**config.mk**
```make
export PLATFORM = asap7
export DESIGN_NAME = multicycle_ctrl_flat
export DESIGN_NICKNAME = d
export VERILOG_FILES = /design/src/rtl/multicycle_ctrl_if.sv /design/src/rtl/multicycle_ctrl.sv /design/src/flat_wrapper.sv
export SDC_FILE = /design/constraint.sdc
export NUM_CORES = 1
export LEC_CHECK = 0
export BUFFER_PORTS_ARGS = -buffer_cell BUFx4_ASAP7_75t_R
export CAP_MARGIN = 25
export CORE_AREA = 1 1 5.1 5.3
export CORNER = BC
export CTS_CLUSTER_DIAMETER = 40
export DETAILED_ROUTE_END_ITERATION = 10
export DIE_AREA = 0 0 6.1 6.3
export GPL_TIMING_DRIVEN = 1
export PLACE_DENSITY = 0.71
export SLEW_MARGIN = 20
export SYNTH_ARGS = -nofsm -noshare
export SYNTH_HDL_FRONTEND = slang
export SYNTH_SLANG_ARGS = --single-unit
```
**constraint.sdc**
```tcl
# times in ps, capacitances in fF
create_clock -name clk -period 190 [get_ports clk]
set_clock_uncertainty 20 [all_clocks]
set_input_delay 9.5 -clock clk [delete_from_list [all_inputs] [get_ports clk]]
set_output_delay 9.5 -clock clk [all_outputs]
set_load 2 [all_outputs]
```
**src/rtl/multicycle_ctrl_if.sv**
```systemverilog
// Control bundle between the multicycle controller (master) and the 8-bit datapath (slave).
// MemReady exists only when MULTICYCLE_CTRL_STALL_EN is defined.
interface multicycle_ctrl_if;
    logic [2:0] Op;
    logic       Zero;
`ifdef MULTICYCLE_CTRL_STALL_EN
    logic       MemReady;
`endif
    logic [1:0] ALUControl;
    logic       ALUSrcA;
    logic [1:0] ALUSrcB;
    logic [1:0] ResultSrc;
    logic       AdrSrc;
    logic       IRWrite;
    logic       PCWrite;
    logic       MemWrite;
    logic       RegWrite;
    logic [3:0] State;

    modport master (
        input  Op, Zero,
`ifdef MULTICYCLE_CTRL_STALL_EN
        input  MemReady,
`endif
        output ALUControl, ALUSrcA, ALUSrcB, ResultSrc, AdrSrc,
        output IRWrite, PCWrite, MemWrite, RegWrite, State
    );

    modport slave (
        output Op, Zero,
`ifdef MULTICYCLE_CTRL_STALL_EN
        output MemReady,
`endif
        input  ALUControl, ALUSrcA, ALUSrcB, ResultSrc, AdrSrc,
        input  IRWrite, PCWrite, MemWrite, RegWrite, State
    );
endinterface

```
**src/rtl/multicycle_ctrl.sv**
```systemverilog
// Multicycle control FSM for the 8-bit CPU: fetch/decode/execute/memory/writeback sequencing.
// Optional MULTICYCLE_CTRL_STALL_EN adds MemReady wait states in FETCH, MEMREAD and MEMWRITE.
module multicycle_ctrl #(
    parameter logic [1:0] ALU_AND = 2'b00,
    parameter logic [1:0] ALU_OR  = 2'b01,
    parameter logic [1:0] ALU_ADD = 2'b10,
    parameter logic [1:0] ALU_SUB = 2'b11
) (
    input  logic              clk,
    input  logic              reset_n,
    multicycle_ctrl_if.master bus
);

    typedef enum logic [3:0] {
        FETCH    = 4'd0,
        DECODE   = 4'd1,
        MEMADR   = 4'd2,
        MEMREAD  = 4'd3,
        MEMWB    = 4'd4,
        MEMWRITE = 4'd5,
        EXECUTE  = 4'd6,
        ALUWB    = 4'd7,
        BRANCH   = 4'd8,
        JUMP     = 4'd9
    } state_t;

    state_t state;
    state_t dec_state;
    logic   mem_ready;

`ifdef MULTICYCLE_CTRL_STALL_EN
    assign mem_ready = bus.MemReady;
`else
    assign mem_ready = 1'b1;
`endif

    // NOTE: state is sequential, so it is assigned only with <= inside always_ff.
    always_ff @(posedge clk) begin
        if (!reset_n) begin
            state <= FETCH;
        end else begin
            case (state)
                FETCH:    if (mem_ready) state <= DECODE;
                DECODE: begin
                    case (bus.Op)
                        3'b100, 3'b101: state <= MEMADR;
                        3'b110:         state <= BRANCH;
                        3'b111:         state <= JUMP;
                        default:        state <= EXECUTE;
                    endcase
                end
                MEMADR:   state <= (bus.Op == 3'b100) ? MEMREAD : MEMWRITE;
                MEMREAD:  if (mem_ready) state <= MEMWB;
                MEMWRITE: if (mem_ready) state <= FETCH;
                EXECUTE:  state <= ALUWB;
                default:  state <= FETCH;   // MEMWB, ALUWB, BRANCH, JUMP and illegal codes
            endcase
        end
    end

    // While reset is held the datapath sees FETCH selects with all write enables off.
    assign dec_state = reset_n ? state : FETCH;

    logic [1:0] alu_control, alu_src_b, result_src;
    logic       alu_src_a, adr_src, ir_write, pc_write, mem_write, reg_write;

    always_comb begin
        // NOTE: every output gets a default first so no path through the case infers a latch.
        alu_control = 2'b00;
        alu_src_a   = 1'b0;
        alu_src_b   = 2'b00;
        result_src  = 2'b00;
        adr_src     = 1'b0;
        ir_write    = 1'b0;
        pc_write    = 1'b0;
        mem_write   = 1'b0;
        reg_write   = 1'b0;
        case (dec_state)
            FETCH: begin
                alu_src_b   = 2'b10;
                alu_control = ALU_ADD;
                result_src  = 2'b10;
                ir_write    = mem_ready;
                pc_write    = mem_ready;
            end
            DECODE: begin
                alu_src_b   = 2'b01;
                alu_control = ALU_ADD;
            end
            MEMADR: begin
                alu_src_a   = 1'b1;
                alu_src_b   = 2'b01;
                alu_control = ALU_ADD;
            end
            MEMREAD:  adr_src = 1'b1;
            MEMWB: begin
                result_src = 2'b01;
                reg_write  = 1'b1;
            end
            MEMWRITE: begin
                adr_src   = 1'b1;
                mem_write = mem_ready;
            end
            EXECUTE: begin
                alu_src_a = 1'b1;
                case (bus.Op[1:0])
                    2'b00:   alu_control = ALU_ADD;
                    2'b01:   alu_control = ALU_SUB;
                    2'b10:   alu_control = ALU_AND;
                    default: alu_control = ALU_OR;
                endcase
            end
            ALUWB:    reg_write = 1'b1;
            BRANCH: begin
                alu_src_a   = 1'b1;
                alu_control = ALU_SUB;
                pc_write    = bus.Zero;
            end
            JUMP:     pc_write = 1'b1;
            default: ;
        endcase
        if (!reset_n) begin
            ir_write  = 1'b0;
            pc_write  = 1'b0;
            mem_write = 1'b0;
            reg_write = 1'b0;
        end
    end

    assign bus.ALUControl = alu_control;
    assign bus.ALUSrcA    = alu_src_a;
    assign bus.ALUSrcB    = alu_src_b;
    assign bus.ResultSrc  = result_src;
    assign bus.AdrSrc     = adr_src;
    assign bus.IRWrite    = ir_write;
    assign bus.PCWrite    = pc_write;
    assign bus.MemWrite   = mem_write;
    assign bus.RegWrite   = reg_write;
    assign bus.State      = state;

endmodule

```
**src/flat_wrapper.sv**
```systemverilog
// flat-port wrapper written by rule: the top's interface ports become plain ports
module multicycle_ctrl_flat 
#(
    parameter logic [1:0] ALU_AND = 2'b00,
    parameter logic [1:0] ALU_OR  = 2'b01,
    parameter logic [1:0] ALU_ADD = 2'b10,
    parameter logic [1:0] ALU_SUB = 2'b11
)
  (clk, reset_n, bus_Op, bus_Zero, bus_ALUControl, bus_ALUSrcA, bus_ALUSrcB, bus_ResultSrc, bus_AdrSrc, bus_IRWrite, bus_PCWrite, bus_MemWrite, bus_RegWrite, bus_State);
  multicycle_ctrl_if bus_i ();
  input  logic clk;
  input  logic reset_n;
  input wire logic [$bits(bus_i.Op)-1:0] bus_Op;
  input wire logic [$bits(bus_i.Zero)-1:0] bus_Zero;
  output wire logic [$bits(bus_i.ALUControl)-1:0] bus_ALUControl;
  output wire logic [$bits(bus_i.ALUSrcA)-1:0] bus_ALUSrcA;
  output wire logic [$bits(bus_i.ALUSrcB)-1:0] bus_ALUSrcB;
  output wire logic [$bits(bus_i.ResultSrc)-1:0] bus_ResultSrc;
  output wire logic [$bits(bus_i.AdrSrc)-1:0] bus_AdrSrc;
  output wire logic [$bits(bus_i.IRWrite)-1:0] bus_IRWrite;
  output wire logic [$bits(bus_i.PCWrite)-1:0] bus_PCWrite;
  output wire logic [$bits(bus_i.MemWrite)-1:0] bus_MemWrite;
  output wire logic [$bits(bus_i.RegWrite)-1:0] bus_RegWrite;
  output wire logic [$bits(bus_i.State)-1:0] bus_State;
  assign bus_i.Op = bus_Op;
  assign bus_i.Zero = bus_Zero;
  assign bus_ALUControl = bus_i.ALUControl;
  assign bus_ALUSrcA = bus_i.ALUSrcA;
  assign bus_ALUSrcB = bus_i.ALUSrcB;
  assign bus_ResultSrc = bus_i.ResultSrc;
  assign bus_AdrSrc = bus_i.AdrSrc;
  assign bus_IRWrite = bus_i.IRWrite;
  assign bus_PCWrite = bus_i.PCWrite;
  assign bus_MemWrite = bus_i.MemWrite;
  assign bus_RegWrite = bus_i.RegWrite;
  assign bus_State = bus_i.State;
  multicycle_ctrl #(.ALU_AND(ALU_AND), .ALU_OR(ALU_OR), .ALU_ADD(ALU_ADD), .ALU_SUB(ALU_SUB)) u_core (.clk(clk), .reset_n(reset_n), .bus(bus_i));
endmodule
```
==> results of run 1 <==
stage by stage:
step,hold slack [ps],cell area [sq um]
finish,0.998,10.1
CTS,0.699,9.93
floorplan,-5.43,6.74
detailed placement,14.6,9.55
global placement,14.4,9.55
global route,0.582,10.1
final timing paths:
path	from	to	slack [ps]
max reg2reg	u_core.bus.State[0]$_SDFF_PN0_	u_core.bus.State[2]$_SDFF_PN0_	19
min reg2reg	u_core.bus.State[3]$_SDFF_PN0_	u_core.bus.State[0]$_SDFF_PN0_	47
min	bus_Op[0]	u_core.bus.State[0]$_SDFF_PN0_	1
max	u_core.bus.State[0]$_SDFF_PN0_	bus_PCWrite	7
Yosys cell counts, types with 3 or more instances:
cell type  n  area share, %
NOR2x1     3            3.9
AND3x1     3            3.9
NAND2x1    5            6.5
OR3x1      3            3.9
DFFHQNx1   4             17
INVx1      7            4.5
kinds of logic (layout without fill, tap and decap cells):
kind of cell,after synthesis,count (layout),synth area share (%)
AO/OA/AOI/OAI,11,11,19.9
XOR/XNOR,2,2,4.76
adder cells (fa/ha/maj),1,1,1.95
buffers and inverters,14,41,16.7
flip-flops,4,4,17.3
AND/OR/NAND/NOR,25,25,39.4
cells in the final DEF, fill, tap and decap left out:
cell / count
BUFx4: 19
INVx1: 7
BUFx2: 6
NAND2x1: 5
BUFx3: 4
AND3x1: 3
NOR2x1: 3
OR3x1: 3
BUFx4f: 3
DFFHQNx1: 3
AND5x1: 2
XOR2x2: 2
AND2x4: 2
AND2x2: 2
OA211x2: 2
AND4x2: 2
OA33x2: 2
AOI21x1: 2
INVx4: 1
OAI21x1: 1
MAJx2: 1
AO221x1: 1
OA21x2: 1
AND5x2: 1
AO32x2: 1
AND4x1: 1
AO21x1: 1
OR4x1: 1
BUFx6f: 1
DFFHQNx2: 1
cell type report:
type / count / area, sq um / area share [%]
Timing Repair Buffer: 30 / 3.00 / 29.7
Inverter: 8 / 0.394 / 3.89
Clock buffer: 3 / 0.219 / 2.16
Sequential cell: 4 / 1.18 / 11.7
Tap cell: 30 / 0.875 / 8.65
Multi-Input combinational cell: 39 / 4.45 / 43.9
worst max-delay path, delay by kind of cell, from the launching register on:
family,cells,cell delay (ps)
buffers and inverters,2,29
DFF,1,52
and+or+nand+nor,2,45
repair_timing:
item                                   CTS  global route
resized for setup                        1             4
endpoints found under the hold margin    2             0
setup endpoints to repair                3             5
setup buffers                            0             1
pin swaps                                0             1
hold buffers                             2             0
where the power goes:
group / internal [uW] / switching [uW] / leakage, uW
Combinational: 56.7 / 44.6 / 0.00633
Sequential: 37.9 / 6.20 / 0.000686
Clock: 20.8 / 13.0 / 0.000130
Total: 115 / 63.8 / 0.00715
routing by layer:
metal / GRT usage, % / up-vias / wire length (um) / part of all wire [%]
M7: 0 / - / 0 / 0
M6: 0 / 0 / 0 / 0
M5: 1.85 / 0 / 7 / 4.7
M4: 3.21 / 14 / 19 / 13
M3: 9.76 / 37 / 69 / 46
M2: 10.3 / 298 / 53 / 35
M1: - / 258 / - / -
==> run metrics, run 1 <==
mapped cell area 6.74 sq um; critical-path maximum fanout 6; max cap viols 0; YS warnings 1; pre-CTS setup slack 14.9 ps; Pre-antenna DRT Iters 3; routed via count 607; DRT iter0 DRCs 11; Worst Path Arrival 154 ps; Final Hold Violating Endpoints 0; highest clock rate 5450 MHz; gr ovfl total 0; total chip power 179 uW; die area 38.4 sq um; num rows 15; CTS max path bufs 2; WL/cell 1.32 um; first-pass GRT wire length 249 um; slew margin rel. 88.7%; pwr/cell area 17700 nW/um^2; DPL Wire Length 125 um; leakage power 0.00715 uW; Crit. End Element output pin; critical path's largest stage delay 52 ps; Die Y 6.30 um; worst hold stages 3; pin count of the biggest net entering global routing 13; CTS Buf Count 3; num ports 22; fin nets 92; post-route ant nets 0; crit path cell chain INVx4, NAND2x1, AND5x1, BUFx4; fill count 104; layout cell share with drive strength beyond 1 60.7%; WL final 150 um; worst-skew pair later-pin latency 25 ps; #FFs+latches synth 4; Final setup viols 0; CTS clk-pin slew, worst paths 7 ps; unrepaired setup endpoints after global routing no; Avg Cell Area, Syn 0.118 sq um; Worst VDD drop 0.00394 V; post-route clock period utilization 96.6%; Worst EP required 161 ps; Die W 6.10 um; R2R cell count 5; H-tree depth 1; sequential-to-total area share from yosys stat 17.3%; max reg flops 4; fin cells 114; Synth Flop Type DFFHQNx1; synth unique cells 28; drc violations 0; fin util 61.7%; Num Clock Sinks 4; Critical Path Source Type register; antenna cells 0; CTS tree done; IO buf count 21; cells after synthesis 57; Syn Nets 63; Core ar. 16.4 sq um; ys async rst share 0%; total negative setup slack 0 ps; vias per inst 5.32; area grow syn2layout 50.2%; Pins Over Slew Limit 0; min cycle time layout 183 ps; routability cong. 0.472; total track usage 5.11%; Setup Crit Path Kind reg -> out; worst setup margin 6.54 ps; outcome finished clean; number of global-route vias before repair 580; HP Class in -> reg; DP Cell Count 108; slowest CP cell DFFHQNx2; Worst Max-Slew Pin Slew 36.1 ps; Initial Utilization 41.1%; Root Buffer BUFx2
(Power assumes the default switching activity.)
==> inputs of run 2 (changes only) <==
Settings changed: CORE_AREA 1 1 5.1 5.3 to 1.5 1.5 5.6 5.8, DIE_AREA 0 0 6.1 6.3 to 0 0 7.1 7.3.
==> run 2 against run 1 <==
Fmax fell by 1.8%. Clock-buffer cell count is the same. Non-clock buffer count is 1 lower. Routed wire length is 14% higher. Global-route usage is 0.88 points lower. Clock power grew 3%. Via count grew 7.9%. First-iteration DRC count is 45% lower. Setup slack worse by 3.3 ps.
==> run metrics, run 2 (synthesis gave the netlist of run 1 again) <==
first-pass GRT wire length 276 um (was 249 um); Crit. End Element output pin (unchanged); num ports 22 (unchanged); Root Buffer BUFx2 (unchanged); highest clock rate 5350 MHz (was 5450 MHz); H-tree depth 1 (unchanged); Worst EP required 161 ps (about the same); min cycle time layout 187 ps (was 183 ps); DPL Wire Length 135 um (was 125 um); routed via count 655 (was 607); layout cell share with drive strength beyond 1 65.1% (was 60.7%); fin util 62.2% (was 61.7%); Die Y 7.30 um (was 6.30 um); post-route clock period utilization 98.3% (was 96.6%); Final Hold Violating Endpoints 0 (unchanged); DP Cell Count 106 (was 108); antenna cells 0 (unchanged); vias per inst 5.80 (was 5.32); unrepaired setup endpoints after global routing yes (was no); WL final 171 um (was 150 um); most frequent cells in the layout BUFx4, INVx1, BUFx2 (unchanged); HP Class in -> reg (unchanged); worst-skew pair later-pin latency 26 ps (was 25 ps); routability cong. 0.497 (was 0.472); Worst Max-Slew Pin Slew 41.0 ps (was 36.1 ps); pin count of the biggest net entering global routing 13 (unchanged); Psw 67.0 uW (was 63.8 uW); fill count 109 (was 104); total track usage 4.23% (was 5.11%); number of global-route vias before repair 620 (was 580); post-route ant nets 0 (unchanged); Final setup viols 0 (unchanged); Num Clock Sinks 4 (unchanged); drc violations 0 (unchanged); most common cell after layout, fill and taps aside BUFx4 (unchanged); DRT iter0 DRCs 6 (was 11); Switching Share 36.3% (was 35.6%); CTS max path bufs 2 (unchanged); die area 51.8 sq um (was 38.4 sq um); combinational group share of total power 56.6% (was 56.5%); Pre-antenna DRT Iters 2 (was 3); Initial Utilization 41.1% (unchanged); IO buf count 21 (unchanged); max cap viols 0 (unchanged); Reg power frac 24.6% (about the same); max reg flops 4 (unchanged); gr ovfl total 0 (unchanged); Worst VDD drop 0.00316 V (was 0.00394 V); WL/cell 1.51 um (was 1.32 um); Die W 7.10 um (was 6.10 um); CTS Buf Count 3 (unchanged); area grow syn2layout 51.5% (was 50.2%); Worst Path Arrival 157 ps (was 154 ps); Critical Path Source Type register (unchanged); fin nets 91 (was 92); fin cells 113 (was 114); pwr/cell area 18100 nW/um^2 (was 17700 nW/um^2); Core ar. 16.4 sq um (unchanged); num rows 15 (unchanged); CTS tree done (unchanged); leakage power 0.00724 uW (was 0.00715 uW); critical-path maximum fanout 8 (was 6); slew margin rel. 87.2% (was 88.7%); clock power share 18.8% (about the same); outcome finished clean (unchanged); internal power 118 uW (was 115 uW); CTS clk-pin slew, worst paths 8 ps (was 7 ps); Setup Crit Path Kind reg -> out (unchanged); Pins Over Slew Limit 0 (unchanged)
[run 2: cell types whose count changed in the layout (fill, tap and decap cells not counted), sizes merged]
cell  before  now
BUF       33   32
[run 2: path summary, 6_finish.rpt]
path / slack, ps / cells after the start / startpoint / endpoint
worst max-delay path: 3 / 4 / u_core.bus.State[2]$_SDFF_PN0_ / bus_RegWrite
worst max register to register: 26 / 4 / u_core.bus.State[0]$_SDFF_PN0_ / u_core.bus.State[0]$_SDFF_PN0_
worst min register to register: 47 / 2 / u_core.bus.State[3]$_SDFF_PN0_ / u_core.bus.State[0]$_SDFF_PN0_
worst min-delay path: 1 / 3 / bus_Op[0] / u_core.bus.State[0]$_SDFF_PN0_
[run 2: layout make-up]
cell class              count  area (sq um)  area share, %
clock buffers               3         0.219           2.14
inverters                   8         0.423           4.14
multi-input cells          39          4.51           44.1
flip-flops and latches      4          1.20           11.7
well taps                  30         0.875           8.57
repair buffers             29          2.99           29.3
[run 2: per-layer routing]
| layer | track usage [%] | wire (um) | part of all wire, % | vias to the layer above |
|---|---|---|---|---|
| M1 | - | - | - | 256 |
| M2 | 7.97 | 64 | 37 | 349 |
| M3 | 8.70 | 86 | 50 | 37 |
| M4 | 2.51 | 14 | 8.2 | 13 |
| M5 | 1.36 | 5 | 2.9 | 0 |
| M6 | 0 | 0 | 0 | 0 |
| M7 | 0 | 0 | 0 | - |
[run 2: worst max-delay path, cell delays in order, from the launching register on]
cell	delay, ps
DFFHQNx2	57
BUFx3	25
OR3x1	22
NOR2x1	8
BUFx4	18
[run 2: power groups by stage]
stage | logic, uW | clock network [uW] | registers [uW]
after floorplan | 70.9 | 0 | 42.6
after global placement | 96.0 | 0 | 44.1
after detailed placement | 96.2 | 0 | 44.2
after CTS | 98.6 | 33.9 | 44.5
after global routing | 108 | 36.1 | 45.8
final | 105 | 34.8 | 45.4
[run 2: timing repair]
| item | in CTS | in global routing |
|---|---|---|
| resized for setup | 4 | 6 |
| hold buffers | 2 | 0 |
| setup endpoints to repair | 3 | 4 |
| setup buffers | 0 | 2 |
| pin swaps | 0 | 1 |
| endpoints found under the hold margin | 2 | 0 |
[run 2: through the flow]
step / setup WS (ps) / power (uW) / area [sq um] / hold slack (ps) / TNS [ps]
6_report: 3.24 / 185 / 10.2 / 1.36 / 0
5_1_grt: -0.856 / 190 / 10.2 / 0.938 / -1.68
4_1_cts: 0.0792 / 177 / 9.83 / 0.889 / 0
3_5_place_dp: 22.0 / 140 / 9.37 / 15.3 / 0
3_3_place_gp: 23.2 / 140 / 9.37 / 15.1 / 0
2_1_floorplan: 34.0 / 113 / 6.74 / -5.43 / 0
